<file path="src/rtl/fwd_def.sv">
// Shared definitions for the operand forwarding pipeline: register-zero
// constant, forwarding source encoding and the writeback control encoding.
package fwd_def;

  localparam int REG_ZERO = 0;

  typedef enum logic [1:0] {
    SRC_RF  = 2'd0,
    SRC_EX  = 2'd1,
    SRC_STG = 2'd2
  } src_sel_e;

  typedef enum logic [1:0] {
    WB_SEL_ALU = 2'd0,
    WB_SEL_MEM = 2'd1,
    WB_SEL_PC4 = 2'd2
  } wb_sel_e;

endpackage

</file>
<file path="src/rtl/fwd_match_sel.sv">
// Priority search for one ID operand over the EX instruction and the tracked
// result stages; the youngest matching producer wins.
module fwd_match_sel
  import fwd_def::*;
#(
  parameter int DATA_W = 32,
  parameter int REG_AW = 5,
  parameter int DEPTH  = 3
) (
  input  logic [REG_AW-1:0]       reg_addr_i,
  input  logic [DATA_W-1:0]       rf_data_i,
  input  logic                    iss_valid_i,
  input  logic                    iss_we_i,
  input  logic [REG_AW-1:0]       iss_rd_i,
  input  logic                    iss_is_load_i,
  input  logic [DATA_W-1:0]       ex_result_i,
  input  logic [DATA_W-1:0]       ld_data_i,
  input  logic [DEPTH-1:0]        stg_v_i,
  input  logic [DEPTH-1:0]        stg_we_i,
  input  logic                    stg0_ld_i,
  input  logic [DEPTH*REG_AW-1:0] stg_rd_i,
  input  logic [DEPTH*DATA_W-1:0] stg_data_i,
  output logic [DATA_W-1:0]       sel_data_o,
  output logic                    not_ready_o,
  output src_sel_e                src_o
);

  // Scan oldest to youngest so each later hit overrides an older one.
  always_comb begin
    sel_data_o  = rf_data_i;
    not_ready_o = 1'b0;
    src_o       = SRC_RF;
    if (reg_addr_i != REG_AW'(REG_ZERO)) begin
      for (int k = DEPTH - 1; k >= 0; k--) begin
        if (stg_v_i[k] && stg_we_i[k] && (stg_rd_i[k*REG_AW +: REG_AW] == reg_addr_i)) begin
          sel_data_o = (k == 0 && stg0_ld_i) ? ld_data_i : stg_data_i[k*DATA_W +: DATA_W];
          src_o      = SRC_STG;
        end
      end
      if (iss_valid_i && iss_we_i && (iss_rd_i == reg_addr_i)) begin
        sel_data_o  = ex_result_i;
        not_ready_o = iss_is_load_i;
        src_o       = SRC_EX;
      end
    end
  end

endmodule

</file>
<file path="src/rtl/operand_fwd_pipe.sv">
// Writeback/forwarding stage: DEPTH-entry result pipeline, operand bypass and
// load-use stall. Define FWD_STATS_EN to add fwd_cnt/stall_cnt counters.
module operand_fwd_pipe
  import fwd_def::*;
#(
  parameter int DATA_W = 32,
  parameter int REG_AW = 5,
  parameter int DEPTH  = 3
) (
  input  logic              clk,
  input  logic              rstn,
  input  logic [REG_AW-1:0] id_rs,
  input  logic [REG_AW-1:0] id_rt,
  input  logic [DATA_W-1:0] rf_rd1,
  input  logic [DATA_W-1:0] rf_rd2,
  input  logic              iss_valid,
  input  logic              iss_we,
  input  logic [REG_AW-1:0] iss_rd,
  input  logic              iss_is_load,
  input  logic [DATA_W-1:0] ex_result,
  input  logic [DATA_W-1:0] ld_data,
  output logic [DATA_W-1:0] fwd_a,
  output logic [DATA_W-1:0] fwd_b,
  output logic              stall,
  output logic              wb_we,
  output logic [REG_AW-1:0] wb_addr,
  output logic [DATA_W-1:0] wb_data
`ifdef FWD_STATS_EN
  ,
  output logic [31:0]       fwd_cnt,
  output logic [31:0]       stall_cnt
`endif
);

  logic [DEPTH-1:0]        v_q, v_d, we_q, we_d;
  logic                    ld0_q, ld0_d;
  logic [REG_AW-1:0]       rd_q   [DEPTH];
  logic [REG_AW-1:0]       rd_d   [DEPTH];
  logic [DATA_W-1:0]       data_q [DEPTH];
  logic [DATA_W-1:0]       data_d [DEPTH];
  logic [DEPTH*REG_AW-1:0] rd_flat;
  logic [DEPTH*DATA_W-1:0] data_flat;

  // Only stage 0 can hold a pending load; stage 1 resolves it with ld_data.
  always_comb begin
    v_d       = {v_q[DEPTH-2:0], iss_valid};
    we_d      = {we_q[DEPTH-2:0], iss_we};
    ld0_d     = iss_is_load;
    rd_d[0]   = iss_rd;
    data_d[0] = ex_result;
    for (int k = 1; k < DEPTH; k++) begin
      rd_d[k]   = rd_q[k-1];
      data_d[k] = data_q[k-1];
    end
    if (ld0_q) data_d[1] = ld_data;
  end

  always_ff @(posedge clk or negedge rstn) begin
    if (!rstn) begin
      v_q   <= '0;
      we_q  <= '0;
      ld0_q <= 1'b0;
      for (int k = 0; k < DEPTH; k++) begin
        rd_q[k]   <= '0;
        data_q[k] <= '0;
      end
    end else begin
      v_q   <= v_d;
      we_q  <= we_d;
      ld0_q <= ld0_d;
      for (int k = 0; k < DEPTH; k++) begin
        rd_q[k]   <= rd_d[k];
        data_q[k] <= data_d[k];
      end
    end
  end

  assign wb_we   = v_q[DEPTH-1] & we_q[DEPTH-1] & (rd_q[DEPTH-1] != REG_AW'(REG_ZERO));
  assign wb_addr = rd_q[DEPTH-1];
  assign wb_data = data_q[DEPTH-1];

  logic [REG_AW-1:0] op_reg  [2];
  logic [DATA_W-1:0] op_rf   [2];
  logic [DATA_W-1:0] op_data [2];
  logic              op_nr   [2];
  src_sel_e          op_src  [2];

  assign op_reg[0] = id_rs;
  assign op_reg[1] = id_rt;
  assign op_rf[0]  = rf_rd1;
  assign op_rf[1]  = rf_rd2;

  generate
    for (genvar gi = 0; gi < DEPTH; gi++) begin : g_flat
      assign rd_flat[gi*REG_AW +: REG_AW]   = rd_q[gi];
      assign data_flat[gi*DATA_W +: DATA_W] = data_q[gi];
    end
    for (genvar gi = 0; gi < 2; gi++) begin : g_op
      fwd_match_sel #(.DATA_W(DATA_W), .REG_AW(REG_AW), .DEPTH(DEPTH)) u_sel (
        .reg_addr_i    (op_reg[gi]),
        .rf_data_i     (op_rf[gi]),
        .iss_valid_i   (iss_valid),
        .iss_we_i      (iss_we),
        .iss_rd_i      (iss_rd),
        .iss_is_load_i (iss_is_load),
        .ex_result_i   (ex_result),
        .ld_data_i     (ld_data),
        .stg_v_i       (v_q),
        .stg_we_i      (we_q),
        .stg0_ld_i     (ld0_q),
        .stg_rd_i      (rd_flat),
        .stg_data_i    (data_flat),
        .sel_data_o    (op_data[gi]),
        .not_ready_o   (op_nr[gi]),
        .src_o         (op_src[gi])
      );
    end
  endgenerate

  assign fwd_a = op_data[0];
  assign fwd_b = op_data[1];
  assign stall = ((op_src[0] == SRC_EX) & op_nr[0]) | ((op_src[1] == SRC_EX) & op_nr[1]);

`ifdef FWD_STATS_EN
  logic [31:0] fwd_cnt_q, stall_cnt_q;
  logic [1:0]  fwd_inc;
  logic [32:0] fwd_sum;

  assign fwd_inc = stall ? 2'd0 :
                   ({1'b0, op_src[0] != SRC_RF} + {1'b0, op_src[1] != SRC_RF});
  assign fwd_sum = {1'b0, fwd_cnt_q} + 33'(fwd_inc);

  always_ff @(posedge clk or negedge rstn) begin
    if (!rstn) begin
      fwd_cnt_q   <= '0;
      stall_cnt_q <= '0;
    end else begin
      fwd_cnt_q <= fwd_sum[32] ? 32'hFFFF_FFFF : fwd_sum[31:0];
      if (stall && (stall_cnt_q != 32'hFFFF_FFFF)) stall_cnt_q <= stall_cnt_q + 32'd1;
    end
  end

  assign fwd_cnt   = fwd_cnt_q;
  assign stall_cnt = stall_cnt_q;
`endif

endmodule

</file>
<file path="config.mk">
export PLATFORM = asap7
export DESIGN_NAME = operand_fwd_pipe
export DESIGN_NICKNAME = d
export VERILOG_FILES = /design/src/rtl/fwd_def.sv /design/src/rtl/fwd_match_sel.sv /design/src/rtl/operand_fwd_pipe.sv
export SDC_FILE = /design/constraint.sdc
export NUM_CORES = 1
export LEC_CHECK = 0
export BUFFER_PORTS_ARGS = -buffer_cell BUFx4_ASAP7_75t_R
export CORE_MARGIN = 0.75
export CORE_UTILIZATION = 50
export CORNER = TC
export CTS_BUF_LIST = BUFx4_ASAP7_75t_R BUFx8_ASAP7_75t_R
export DETAILED_ROUTE_END_ITERATION = 16
export PLACE_DENSITY = 0.8
export SLEW_MARGIN = 20
export SYNTH_ARGS = -nofsm -noshare
export SYNTH_HDL_FRONTEND = slang
export SYNTH_SLANG_ARGS = --single-unit
</file>
<file path="constraint.sdc">
# times in ps, capacitances in fF
create_clock -name clk -period 280 [get_ports clk]
set_input_delay 0 -clock clk [delete_from_list [all_inputs] [get_ports clk]]
set_output_delay 0 -clock clk [all_outputs]
set_load 0.5 [all_outputs]
</file>
* Word-level counts from Yosys, hierarchy flattened
Index checks and enable logic that the tools add are counted.
** Operators by class
- Bitwise operators :: 5
- Eq/ne operators :: 10
- Multiplexer cells :: 25
- Reductions and logical operators :: 15
** Operator list (count)
- 32-bit 2-to-1 mux :: 11
- 5-bit == test :: 8
- 2-bit 2-to-1 mux :: 10
- 5-bit nonzero test :: 3
- 1-bit logical AND :: 12
- 1-bit bitwise AND :: 4
- 2-bit by 1-bit == test with 1-bit output (second input constant) :: 2
- 1-bit 2-to-1 mux :: 4
- 1-bit bitwise OR :: 1
** Storage, ports and cells
- Input bits :: 148
- Output and inout port bits :: 103
- Flip-flop bits (word level) :: 118

* Longest topological paths before layout
Gate-level depths: netlist (run 1).
- Depth after elaboration :: 10
- Mapped depth :: 9

* Hierarchy
From an unflattened synthesis (run 1), not the netlist that was laid out.
** Unflattened totals
- Cell total of the unflattened synthesis :: 1307
- Area, all modules :: 162.829 µm²
** Modules (own cells, without submodules)
- fwd_match_sel :: area each 51.628 µm², times used 2, cells an instance 481
- operand_fwd_pipe :: area each 59.574 µm², times used 1, cells an instance 345

* Worst setup path after synthesis (run 1)
No wires, ideal clock.
- Path kind :: register -> output
- From :: register rd_q (netlist bit rd_d[0])
- To :: output port fwd_a[12]
- Buffers on the path :: 2
- Arrival time :: 317.0 ps
- Stages on the path, launching flop included :: 9
- Data required time :: 280.0 ps
- Slack :: -37.0 ps
- Cells stage by stage :: DFFASRHQNx1 XNOR2x2 OR4x1 OR4x1 BUFx6f BUFx6f OA211x2 OA211x2 AO221x1
** On the way
- Cells in the longest elaborated chain, start to end :: 6
** Ends and longest elaborated chain
- from (decl) :: RTL line operand_fwd_pipe.sv:37 : logic [REG_AW-1:0] rd_q [DEPTH];
- from (signal, indexed assignment) :: RTL line operand_fwd_pipe.sv:72 : rd_q[k] <= rd_d[k];
- 5-bit == test :: RTL line fwd_match_sel.sv:35 : if (stg_v_i[k] && stg_we_i[k] && (stg_rd_i[k*REG_AW +: REG_AW] == reg_addr_i)) begin
- 1-bit logical AND :: RTL line fwd_match_sel.sv:35
- 32-bit 2-to-1 mux (2 in a row) :: RTL line fwd_match_sel.sv:35
- 32-bit 2-to-1 mux :: RTL line fwd_match_sel.sv:40 : if (iss_valid_i && iss_we_i && (iss_rd_i == reg_addr_i)) begin
- 32-bit 2-to-1 mux :: RTL line fwd_match_sel.sv:33 : if (reg_addr_i != REG_AW'(REG_ZERO)) begin
- to (decl) :: RTL line operand_fwd_pipe.sv:22 : output logic [DATA_W-1:0] fwd_a,
Every way passes these cells.

* Final worst setup path (run 1)
- From :: register rd_q (netlist bit rd_d[1])
- To :: output port fwd_b[12]
** On the way
- Cells in the longest elaborated chain, start to end :: 6
** Ends and longest elaborated chain
- 5-bit == test :: RTL line fwd_match_sel.sv:35
- 1-bit logical AND :: RTL line fwd_match_sel.sv:35
- 32-bit 2-to-1 mux (2 in a row) :: RTL line fwd_match_sel.sv:35
- 32-bit 2-to-1 mux :: RTL line fwd_match_sel.sv:40
- 32-bit 2-to-1 mux :: RTL line fwd_match_sel.sv:33
- to (decl) :: RTL line operand_fwd_pipe.sv:23 : output logic [DATA_W-1:0] fwd_b,
Every way passes these cells.

==> impl_summary.md, run 1 <==
Timing
The slack of the critical path is -171 ps. Setup repair after global routing could not meet its margin everywhere. The worst clock skew is 4.89 ps. Counting I/O delays and the setup requirement, the final critical path takes 451 ps.

The final count of negative-setup-slack endpoints is 64. Static timing analysis puts the maximum clock frequency at 2220 MHz. The number of pins exceeding their max-slew limit in the final report was 0. Headroom to the max-slew limit came out at 25.3%. The final critical path takes up 161% of the cycle. The number of hold violations in the final report is 0. The accumulated negative setup slack is -9961 ps.

The slew at the pin closest to its max-slew limit is 239 ps.

Critical path
The delay contributed by the slowest stage of the critical path is 73 ps. Broken down by cell family, the worst path's largest delay share belongs to simple AND/OR/NAND/NOR gates. STA classifies the critical path startpoint as a flop.

The critical path is of the flop to output pin type. The type of element capturing the critical path is an output pin. The critical path's slowest cell is DFFASRHQNx1_ASAP7_75t_R. The critical path launch point is rd_d[1]$_DFF_PN0_. Walking the worst path, the cells encountered are XNOR2x1, OR4x1, OR4x1, BUFx10, OA211x2, OR3x1, AO222x2, BUFx4. Counting stages on the worst path, the most repeated cell is OR4x1_ASAP7_75t_R. The arrival time at the worst endpoint is 451 ps. Data on the critical path is required at its endpoint by 280 ps.

Along the worst path, the maximum fanout reaches 29. The total buffers and inverters traversed by the critical path is 2. The startpoint identified for the worst register-to-register timing path is ld0_q$_DFF_PN0_.

Drt
The total number of vias is 12.2k. The via count normalized by instance count is 7.42. The detailed router finished its first iteration with 351 violations. The detailed-routing iteration count for the pre-antenna-repair pass is 4. The average wire length per cell after detail routing is 2.43 um. For this run, design rule violations remaining after detail routing come to 0.

The post-route antenna net violation count is 0. The routed design has 4000 um of wire.

Floorplan
In this run the count of I/O pins placed on the die edge is 251. The die height is 16.7 um. The placement row count is 56. The effective utilization at floorplan is 50.2%. The area inside the core boundary is 229 um^2. The die area is 278 um^2. The die width is 16.7 um.

Hold path
The worst hold path begins at ex_result[13]. The path class of the lowest-slack min-delay path is input pin to flop.

Placed design
The instance area after placement is 153 um^2. The wire-length estimate of the detail-placed layout is 2530 um. Buffers placed on the I/O ports in this run total 250. The final weighted congestion of routability-driven global placement is 0.593.

Layout
The final design instance area without fill is 182 um^2. In the final layout, the share of cells above drive strength 1 is 62.2%. Summing all multi-input logic gate instances after layout gives 58.3 um^2. After filler insertion, the fill cell instance count of the layout stands at 902. The total inserted antenna cells is 0. After the last flow step, the layout net total stands at 1,665.

The area growth from synthesis to layout is 57.9%. The area occupied by registers is 44.7 um^2. The final core utilization is 79.3%.

Run
The tool flagged a number of max-cap violations equal to 0.

Global route
The via count of the first global-routing pass is 11.4k. Global routing used 37.4% of the available M3 tracks. The M4 track demand over resource is 3.96%. The global-route wire length before repair is 6040 um. Entering global routing, the biggest net connects 49 pins. Global routing used 36.7% of the available M2 tracks. Global routing finished with a remaining overflow of 0.

Global routing used 17.1% of the available tracks across all layers. The most used routing layer in global routing is M3.

Clock network
After clock tree synthesis, the clock-pin slew on the worst setup and hold paths is 16 ps. The longest clock path from root to sink contains 2 buffers. The number of clock sinks seen by CTS is 118.

The clock reaches the later pin of the worst-skew pair after 77 ps. The deepest level of the CTS H-tree is 4. The CTS tree is built.

The number of CTS-inserted buffers is 17. The root buffer cell is BUFx4_ASAP7_75t_R.

Synthesis
The largest total area in the synthesized netlist belongs to DFFASRHQNx1_ASAP7_75t_R. The number of register bits inferred by synthesis is 118. The top cell type by area accounts for 38.8% of the synthesized area.

The post-synthesis area per instance is 0.138 um^2. The number of synthesis warnings is 1. The count of mapped cells out of synthesis is 837. The number of distinct library cells after synthesis is 29. The synthesized netlist occupies a cell area of 115 um^2. The fraction of the yosys area taken by sequential cells is 38.8%. By area the synthesized netlist is led by DFFASRHQNx1_ASAP7_75t_R 39%, OA21x2_ASAP7_75t_R 8.4%, OA211x2_ASAP7_75t_R 6.9%.

Power and ir drop
Combinational logic is responsible for 34.2% of the overall power. The switching part of the total power is 30.1%. The standby leakage power is 0.164 uW. The total power is 1390 uW. The internal portion of total power is 970 uW. The net switching power is 418 uW. In this run the power density over the cells is 7630 nW/um^2. Registers are responsible for 33.3% of the overall power. The maximum resistive drop on vdd is 4190 uV. The proportion of power drawn by the clock network is 32.5%.

Outcome
The flow ran to the end, but the final reports show violations. The checks that failed: setup timing.
-- per-stage QoR --
| step | hold slack, ps | cells | setup WS (ps) |
|---|---|---|---|
| 2_1_floorplan | -21.2 | 954 | -36.0 |
| 3_3_place_gp | 13.4 | 1318 | -73.8 |
| 3_5_place_dp | 13.5 | 1318 | -80.0 |
| 4_1_cts | -19.3 | 1627 | -163 |
| 5_1_grt | 0.777 | 1642 | -179 |
| 6_report | 4.95 | 1642 | -171 |
-- state kept, by name (all words and copies together) (netlist names) --
register,count
wb_addr,5
rd_d,10
ld0_q,1
data_d,32
we_q,3
v_q,3
wb_data,32
data_flat,32
-- layout make-up --
type                            count  area share [%]
Timing Repair Buffer              654            34.4
Multi-Input combinational cell    522            32.0
Sequential cell                   118            24.6
Tie cell                          118            2.84
Inverter                           86            2.07
Tap cell                          112            1.79
Clock buffer                       20            1.76
Clock inverter                     12           0.537
-- path summary, 6_finish.rpt --
check                                          endpoint  slack, ps  cells after the start
worst max-delay path                          fwd_b[12]       -171                      8
worst min-delay path            data_flat[13]$_DFF_PN0_          5                      5
worst max register to register     data_d[21]$_DFF_PN0_         75                      5
worst min register to register    wb_data[26]$_DFF_PN0_         58                      1
max in group asynchronous           data_d[8]$_DFF_PN0_        168                      6
min in group asynchronous          data_d[18]$_DFF_PN0_         16                      6
-- cells in the mapped netlist, drive strengths merged --
cell type,instances
DFFASRHQN,118
BUF,110
OA21,95
INV,86
AO21,85
OA211,68
OAI21,42
AO222,41
NAND2,36
NOR2,28
AO221,24
OR2,24
OR3,24
XOR2,20
XNOR2,11
OR4,10
AND2,4
AND4,3
OAI22,2
AND5,1
AO22,1
AOI211,1
AOI22,1
OA222,1
TIEHI,1
-- cells in the final DEF, fill, tap and decap left out, types with 2 or more instances in the layout --
cell,n
AND2x2_ASAP7_75t_R,4
AND4x2_ASAP7_75t_R,2
AO21x1_ASAP7_75t_R,85
AO221x1_ASAP7_75t_R,24
AO222x2_ASAP7_75t_R,41
BUFx12f_ASAP7_75t_R,8
BUFx2_ASAP7_75t_R,286
BUFx3_ASAP7_75t_R,69
BUFx4_ASAP7_75t_R,191
BUFx4f_ASAP7_75t_R,23
BUFx6f_ASAP7_75t_R,80
BUFx8_ASAP7_75t_R,16
DFFASRHQNx1_ASAP7_75t_R,118
INVx1_ASAP7_75t_R,86
INVx2_ASAP7_75t_R,3
INVx3_ASAP7_75t_R,3
INVx4_ASAP7_75t_R,2
INVx5_ASAP7_75t_R,4
NAND2x1_ASAP7_75t_R,35
NOR2x1_ASAP7_75t_R,28
OA211x2_ASAP7_75t_R,68
OA21x2_ASAP7_75t_R,95
OAI21x1_ASAP7_75t_R,42
OAI22x1_ASAP7_75t_R,2
OR2x2_ASAP7_75t_R,24
OR3x1_ASAP7_75t_R,24
OR4x1_ASAP7_75t_R,9
TIEHIx1_ASAP7_75t_R,118
XNOR2x1_ASAP7_75t_R,3
XNOR2x2_ASAP7_75t_R,8
XOR2x2_ASAP7_75t_R,20
-- per-layer routing --
metal / vias up / routed length [um]
M7: - / 0
M6: 2 / 0
M5: 2 / 192
M4: 240 / 610
M3: 1369 / 2060
M2: 6349 / 1130
M1: 4222 / -
-- worst register-to-register path, stage by stage, from the launching register on --
cell and delay, ps:
DFFASRHQNx1_ASAP7_75t_R 62, BUFx6f_ASAP7_75t_R 26, BUFx6f_ASAP7_75t_R 28, NAND2x1_ASAP7_75t_R 21
OA21x2_ASAP7_75t_R 28, BUFx2_ASAP7_75t_R 21
-- cells by family after synthesis --
logic type | count (synthesis) | synth area share, %
DFF | 118 | 38.8
buffers and inverters | 196 | 10.7
other | 1 | 0.0379
and+or+nand+nor | 130 | 10.1
AOI/OAI and AO/OA | 361 | 36.0
xor gates and xnor gates | 31 | 4.35
-- power by group through the flow --
stage | Combinational, uW | Clock [uW] | Sequential, uW
6_report | 475 | 451 | 462
5_1_grt | 490 | 467 | 464
4_1_cts | 460 | 449 | 462
3_5_place_dp | 374 | 0 | 470
3_3_place_gp | 371 | 0 | 470
2_1_floorplan | 201 | 0 | 468
-- timing repair --
action | 4_1_cts | 5_1_grt
setup buffers | 1 | 0
endpoints found under the hold margin | 120 | 9
hold buffers | 272 | 14
gates cloned | 4 | 1
resized for setup | 123 | 12
pin swaps | 27 | 11
endpoints found under the setup margin | 64 | 64
(Power assumes the default switching activity.)
==> inputs of run 2 (changes only) <==
- ABC_AREA: not set -> 1
- CORE_UTILIZATION: 50 -> 52
- PLACE_DENSITY: 0.8 -> not set
- PLACE_DENSITY_LB_ADDON: not set -> 0.15
==> run 2 against run 1 <==
Sequential power barely moved. Combinational power rose by 8.0%. Power rose by 4.5%. Largest power group unchanged. The run still ends with setup timing unresolved. Critical endpoint is now fwd_a[17]. Largest cell class is now multi-input gates.
==> impl_summary.md, run 2 <==
Layout
The area growth from synthesis to layout is 39.3%. The fraction of final layout cells sized beyond drive strength 1 is 41.1% (-21 points). The final core utilization is 74.0% (-5.3 points). The total inserted antenna cells was 0 (unchanged). The count of nets after finishing is 1,849 (+11%).

The top cell types in the final layout, fill and taps aside, are 266 x BUFx2_ASAP7_75t_R, 256 x OAI21x1_ASAP7_75t_R, 209 x BUFx4_ASAP7_75t_R, 192 x AOI21x1_ASAP7_75t_R. The library cell used most frequently in the layout, excluding fill and tap cells, is BUFx2_ASAP7_75t_R. The number of non-filler instances in the completed layout is 1,838 (+12%).

Synthesis
The adder-cell share of the synthesized area is 0% (unchanged). The count of mapped cells out of synthesis was 1,099 (+31%). After synthesis, the most frequently instantiated cells are 256 x OAI21x1_ASAP7_75t_R, 192 x AOI21x1_ASAP7_75t_R, 118 x DFFASRHQNx1_ASAP7_75t_R, 86 x INVx1_ASAP7_75t_R, 70 x NAND2x1_ASAP7_75t_R.

The post-synthesis compound-gate area fraction was 36.5% (+0.50 points). The library cell with the largest summed area after synthesis is DFFASRHQNx1_ASAP7_75t_R. The fraction of synthesized cell area taken by the top area cell type came to 29.6% (-9.2 points). The combinational family with the most area after synthesis is compound AO/OA/AOI/OAI gates.

The xor-xnor portion of the synthesized cell area is 5.16% (+0.81 points). The synthesized-area fraction occupied by and/or/nand/nor cells is 15.5% (+5.4 points). The post-synthesis area per instance was 0.138 um^2 (about the same). The number of synthesis warnings was 1 (unchanged). The post-synthesis instance area is 151 um^2 (+31%). The share of flip-flops with an asynchronous set or reset was 100% (unchanged). The number of distinct library cells after synthesis is 32 (+10%). Yosys instantiated no cell more often than OAI21x1_ASAP7_75t_R. In the post-synthesis netlist, the biggest area contributors are DFFASRHQNx1_ASAP7_75t_R 30%, OAI21x1_ASAP7_75t_R 20%, AOI21x1_ASAP7_75t_R 15%. Among all flip-flop cells after synthesis, the most frequent one is DFFASRHQNx1_ASAP7_75t_R. The fraction of the yosys area taken by sequential cells is 29.6% (-9.2 points). The number of register bits inferred by synthesis is 118 (unchanged).

Timing
The number of pins exceeding their max-slew limit in the final report is 0 (unchanged). The number of hold violations in the final report is 0 (unchanged). Setup repair after global routing could not meet its margin everywhere. The slack of the critical path is -82.9 ps (+87.7 ps). The slew at the pin closest to its max-slew limit is 199 ps (-40.3 ps). The worst clock skew is 5.05 ps (+0.156 ps). The minimum clock period after layout was 363 ps (-87.7 ps). The final count of negative-setup-slack endpoints was 64 (unchanged). The worst slew slack as a fraction of its limit is 37.9% (+13 points). The final period utilization is 130% (-31 points). The fmax is 2760 MHz (+24%).

Critical path
The cell with the most instances on the worst path is OAI21x1_ASAP7_75t_R. The delay contributed by the slowest stage of the critical path came to 65 ps (-8 ps). The top fanout value on the critical path is 16 (-45%). The internal reg-to-reg setup slack is 54 ps (-21 ps). STA classifies the critical path startpoint as a flop.

In this design, the largest share of critical-path delay is due to buffers and inverters. The setup path with the least slack is of type flop to output pin. Among all stages on the critical path, the largest delay is contributed by DFFASRHQNx1_ASAP7_75t_R. The reg-to-reg endpoint is data_d[13]$_DFF_PN0_. The required time of the worst setup path is 280 ps (about the same). Walking the worst path, the cells encountered are BUFx3, XNOR2x1, NOR2x1, NAND2x2, BUFx12f, NOR3x1, OAI21x1, AOI21x1, OAI21x1, BUFx4. The startpoint identified for the worst register-to-register timing path is ld0_q$_DFF_PN0_. The arrival time at the worst endpoint was 363 ps (-88 ps). The number of cells traversed by the worst register-to-register path was 4 (-1). The type of element capturing the critical path is an output pin. The total buffers and inverters traversed by the critical path is 3 (+1).

Global route
The largest net degree at the start of global routing is 65 (+33%). The total global routing overflow is 0 (unchanged). The all-layer global routing usage is 15.4% (-1.6 points).

The global-route wire length before repair is 6660 um (+10%). The via count of the first global-routing pass came to 12.5k (+9.8%).

Power and ir drop
The maximum resistive drop on vdd is 3460 uV (-17%). The combinational power share was 35.3% (+1.1 points). The total power is 1450 uW (+4.5%).

The power density over the cells is 6880 nW/um^2 (-9.7%). The internal portion of total power is 920 uW (-5.1%). The fraction of power consumed by sequential logic is 31.9% (-1.4 points).

The net switching power is 530 uW (+27%). The switching part of the total power is 36.6% (+6.4 points). The standby leakage power is 0.190 uW (+15%).

The proportion of power drawn by the clock network is 32.8% (+0.3 points).

Clock network
The deepest level of the CTS H-tree is 4 (unchanged). The clock insertion delay at the later pin of the skew report came to 79 ps (+2 ps). The root buffer cell is BUFx4_ASAP7_75t_R. The number of CTS-inserted buffers is 17 (unchanged).

The clock-pin slew reported for the worst setup and hold paths after clock tree synthesis is 18 ps (about the same). The number of clock sinks seen by CTS is 118 (unchanged). The number of buffers on the longest clock path came to 2 (unchanged). The CTS tree is built.

Floorplan
The die area is 344 um^2 (+24%). The effective utilization at floorplan is 53.1% (+2.9 points). The top-level I/O count came to 251 (unchanged).

The placement row count is 62 (+11%). The die width is 18.6 um (+11%). The die height is 18.6 um (+11%). The area inside the core boundary is 285 um^2 (+24%).

Placed design
The post-placement cell count came to 1,529 (+16%). The number of buffer cells added on primary ports is 250 (unchanged). The final weighted congestion of routability-driven global placement was 0.573 (-3.3%). The total half-perimeter wirelength after legalization and detailed placement is 2960 um (+17%). The worst setup slack after placement is -5.54 ps (+74.4 ps).

Hold path
The worst hold path begins at ex_result[24]. The count of cells along the worst hold path came to 5 (unchanged). The sink of the worst hold path is data_flat[24]$_DFF_PN0_.

The path class of the lowest-slack min-delay path is input pin to flop.

Outcome
The flow ran to the end, but the final reports show violations. The checks that failed: setup timing.

Drt
The post-route antenna net violation count is 0 (unchanged). The via count normalized by instance count came to 7.12 (-4.0%). The detailed-routing iteration count for the pre-antenna-repair pass is 4 (unchanged). The total number of vias is 13.1k (+7.5%). The DRC violation count after routing came to 0 (unchanged). The total wirelength of the detailed-routed design was 4290 um (+7.4%). The DRC violation total after the first TritonRoute iteration is 198 (-44%). The average wire length per cell after detail routing is 2.33 um (-4.1%).

Run
The max-capacitance violation count was 0 (unchanged).
==> run 2: tightest hold or removal path: cells and delay by family <==
kind                   cells  cell delay (ps)
buffers and inverters      5               97
==> run 2: logic make-up (layout without fill, tap and decap cells) <==
| family | count (synthesis) | count (layout) |
|---|---|---|
| AO/OA/AOI/OAI | 482 | 482 |
| buffers and inverters | 250 | 748 |
| AND/OR/NAND/NOR | 202 | 202 |
| flip-flops | 118 | 118 |
| XOR/XNOR | 46 | 46 |
| other | 1 | 118 |
==> run 2: metal layers <==
metal | part of all wire, % | global-route usage (%) | up-vias | wire length, um
M5 | 2.9 | 3.23 | 0 | 125
M6 | 0 | 0 | 0 | 0
M4 | 13 | 3.81 | 165 | 573
M1 | - | - | 4668 | -
M3 | 51 | 32.8 | 1086 | 2190
M7 | 0 | 0 | - | 0
M2 | 33 | 35.3 | 7173 | 1400
==> run 2: final cells by class <==
class	count	area, um^2
tie	118	5.16
multi-input combinational	730	87.0
clock inverter	15	2.10
tap	124	3.62
clock buffer	17	2.90
timing repair buffer	592	59.0
sequential	118	44.7
inverter	124	6.25
fill	1418	74.0
==> run 2: what timing repair did <==
action,4_1_cts,5_1_grt
setup endpoints to repair,64,65
pin swaps,5,25
setup buffers,10,1
hold buffers,261,5
endpoints found under the hold margin,132,5
resized for setup,49,43
gates cloned,0,0
==> run 2: how the worst max path moves through the flow <==
stage / start / to / slack (ps) / cells past startpoint
floorplan: wb_addr[0]$_DFF_PN0_ / fwd_a[10] / 41 / 8
global placement: wb_addr[4]$_DFF_PN0_ / fwd_b[13] / -3 / 10
detailed placement: wb_addr[4]$_DFF_PN0_ / fwd_b[7] / -6 / 10
CTS: wb_addr[3]$_DFF_PN0_ / fwd_b[0] / -80 / 9
global route: wb_addr[3]$_DFF_PN0_ / fwd_a[11] / -99 / 9
finish: wb_addr[4]$_DFF_PN0_ / fwd_a[17] / -83 / 10
==> run 2: power groups by stage <==
stage	Combinational (uW)	Sequential (uW)	Clock [uW]
detailed placement	432	473	0
CTS	502	463	477
global placement	430	472	0
finish	513	463	476
floorplan	269	470	0
global route	534	464	495
==> run 2: stage by stage <==
| stage | setup TNS (ps) | cell area (um^2) | hold WS [ps] |
|---|---|---|---|
| global placement | -19.1 | 182 | 13.1 |
| floorplan | 0 | 156 | -21.2 |
| global route | -5739 | 211 | 0.326 |
| finish | -4842 | 211 | 3.99 |
| detailed placement | -91.9 | 182 | 13.1 |
| CTS | -4827 | 209 | 0.0697 |
==> inputs of run 3 (changes only) <==
- CORE_UTILIZATION: 52 -> 55
- SKIP_LAST_GASP: not set -> 1
- clock period: 280 -> 420 ps (I/O delays scaled with it)
==> run 3 against run 2 <==
The flow now finishes without violations. Non-clock buffer count decreased by 64. Critical path type unchanged. Register-to-register slack improved by 130 ps. Wire length decreased by 3.9%.
==> impl_summary.md, run 3 (same netlist as run 2, synthesis figures left out) <==
Outcome
The flow ran to the end, and the final reports show no timing, DRC or antenna violations.

Critical path
The most numerous cell type found on the critical path is AOI21x1_ASAP7_75t_R. The type of origin of the critical path is a flop. The required time of the worst setup path was 420 ps (+140 ps). The critical path goes through XOR2x2, AND3x1, AND2x4, BUFx3, AOI21x1, AOI21x1, OAI21x1, BUFx4. The critical path launch point is rd_d[1]$_DFF_PN0_. The total buffers and inverters traversed by the critical path is 2 (-1). The number of cells traversed by the worst register-to-register path was 4 (unchanged). The reg-to-reg endpoint is data_d[17]$_DFF_PN0_.

The path length in cells of the critical path is 8 (-2). The worst setup path is captured at an output pin. The internal reg-to-reg setup slack is 185 ps (+131 ps). The delay contributed by the slowest stage of the critical path was 72 ps (+7 ps).

The kind of cell with the highest combined delay on the critical path is buffers and inverters. The top fanout value on the critical path came to 32 (+16). The arrival time at the worst endpoint is 405 ps (+42 ps). The reg-to-reg startpoint is ld0_q$_DFF_PN0_.

On the critical path, the stage with the largest delay is an instance of DFFASRHQNx1_ASAP7_75t_R. The startpoint-to-endpoint class of the critical path is flop to output pin.

Floorplan
The area inside the core boundary is 273 um^2 (-4.1%). The die width is 18.1 um (-2.5%). The top-level I/O count is 251 (unchanged). The die height came to 18.1 um (-2.5%).

The placement row count was 61 (-1.6%). The effective utilization at floorplan is 55.4% (+2.3 points). The die area came to 327 um^2 (-5.0%).

Placed design
The number of buffer cells added on primary ports is 250 (unchanged). The worst setup slack after placement is 103 ps (+109 ps). The total half-perimeter wirelength after legalization and detailed placement is 2600 um (-12%).

The instance area after placement is 175 um^2 (-3.9%). The final weighted congestion of routability-driven global placement is 0.551 (-3.9%).

Timing
The worst clock skew is 5.35 ps (+0.295 ps). For this run, the top clock speed supported by timing is 2470 MHz. For the finished layout, the period the worst path requires is 405 ps.

The slew at the pin closest to its max-slew limit is 168 ps (-31.1 ps). Setup repair after global routing left no endpoint under its margin. The accumulated negative setup slack is 0 ps (+4842 ps). The worst slew slack as a fraction of its limit is 47.6% (+9.7 points). The final period utilization is 96.5%. The number of pins exceeding their max-slew limit in the final report was 0 (unchanged). The number of hold violations in the final report was 0 (unchanged).

The final count of negative-setup-slack endpoints is 0 (-100%). The slack of the critical path came to 14.8 ps (+97.7 ps).

Drt
The post-route antenna net violation count is 0 (unchanged). The DRC violation total after the first TritonRoute iteration was 183 (-7.6%). The via count normalized by instance count was 7.17 (+0.70%). The DRC violation count after routing was 0 (unchanged). The total number of vias is 12.7k (-2.9%).

The average wire length per cell after detail routing was 2.33 um (-0.29%). The detailed-routing iteration count for the pre-antenna-repair pass is 4 (unchanged). The total wirelength of the detailed-routed design is 4120 um (-3.9%).

Clock network
The clock-pin slew reported for the worst setup and hold paths after clock tree synthesis is 17 ps (about the same). The CTS tree is built. The number of CTS-inserted buffers is 17 (unchanged). The clock insertion delay at the later pin of the skew report is 80 ps (about the same). The cell sitting at the root of the clock tree is a BUFx4_ASAP7_75t_R. The deepest level of the CTS H-tree is 4 (unchanged). The number of buffers on the longest clock path is 2 (unchanged). The number of clock sinks seen by CTS is 118 (unchanged).

Global route
The all-layer global routing usage is 15.5% (+0.079 points). The total global routing overflow was 0 (unchanged). The global-route wire length before repair is 6360 um (-4.5%).

The largest net degree at the start of global routing came to 72 (+11%). The via count of the first global-routing pass came to 12.3k (-1.5%).

Layout
The final design instance area without fill came to 198 um^2 (-6.3%). The count of nets after finishing is 1,785 (-3.5%). The total inserted antenna cells is 0 (unchanged). The library cell used most frequently in the layout, excluding fill and tap cells, is OAI21x1_ASAP7_75t_R. In the layout the commonest cells are 256 x OAI21x1_ASAP7_75t_R, 254 x BUFx2_ASAP7_75t_R, 251 x BUFx4_ASAP7_75t_R, 192 x AOI21x1_ASAP7_75t_R. The final core utilization came to 72.3% (-1.7 points). From synthesis to final layout, the design area changed by 30.5%. The fraction of final layout cells sized beyond drive strength 1 came to 38.4% (-2.6 points).

Hold path
The path class of the lowest-slack min-delay path is input pin to flop. For hold timing, the worst endpoint is data_flat[22]$_DFF_PN0_. The start point of the worst hold path is ex_result[22]. The count of cells along the worst hold path was 5 (unchanged).

Power and ir drop
The internal portion of total power was 595 uW (-35%). The net switching power came to 338 uW (-36%). The total power was 933 uW (-36%). The combinational power share was 34.0% (-1.3 points).

The fraction of power consumed by sequential logic is 33.1% (+1.2 points). The switching part of the total power came to 36.2% (-0.32 points). The maximum resistive drop on vdd is 2240 uV (-35%). The power density over the cells is 4720 nW/um^2 (-31%). The standby leakage power is 0.160 uW (-16%). The proportion of power drawn by the clock network is 32.9% (about the same).

Run
The max-capacitance violation count was 0 (unchanged).
run 3: worst max-delay path by stage:
stage	slack, ps	to
after floorplan	181	fwd_a[10]
after global placement	106	fwd_b[0]
after detailed placement	103	fwd_b[14]
after CTS	17	fwd_b[14]
after global routing	1	fwd_b[15]
final	15	fwd_b[15]
run 3: per-layer routing:
| metal | wire (um) | track usage [%] |
|---|---|---|
| M7 | 0 | 0 |
| M5 | 130 | 3.14 |
| M2 | 1300 | 34.2 |
| M3 | 2140 | 33.7 |
| M6 | 0 | 0 |
| M4 | 558 | 4.55 |
run 3: layout make-up:
cell class | count | area (um^2)
multi-input combinational | 730 | 86.6
fill | 1448 | 75.5
timing repair buffer | 528 | 47.1
sequential | 118 | 44.7
inverter | 124 | 6.18
tie | 118 | 5.16
tap | 122 | 3.56
clock buffer | 17 | 2.90
clock inverter | 15 | 1.30
run 3: worst register-to-register path, stage by stage, from the launching register on:
cell and delay, ps:
DFFASRHQNx1_ASAP7_75t_R 65, BUFx6f_ASAP7_75t_R 41, NOR2x1_ASAP7_75t_R 56, AO21x1_ASAP7_75t_R 37, INVx1_ASAP7_75t_R 16
run 3: power groups by stage:
stage	registers, uW	clock network (uW)	logic [uW]
floorplan	314	0	179
global placement	315	0	274
detailed placement	315	0	275
CTS	309	307	315
global route	310	319	330
finish	309	307	317
run 3: stage by stage:
step                      instances  hold slack [ps]
after detailed placement       1485             13.1
after floorplan                1216            -21.2
after global placement         1485             13.1
final                          1772             2.45
after global routing           1772           0.0861
after CTS                      1771            0.162
run 3: what timing repair did:
action / 4_1_cts / 5_1_grt
hold endpoints to repair: 143 / 1
hold buffers: 254 / 1
setup buffers: 0 / 0
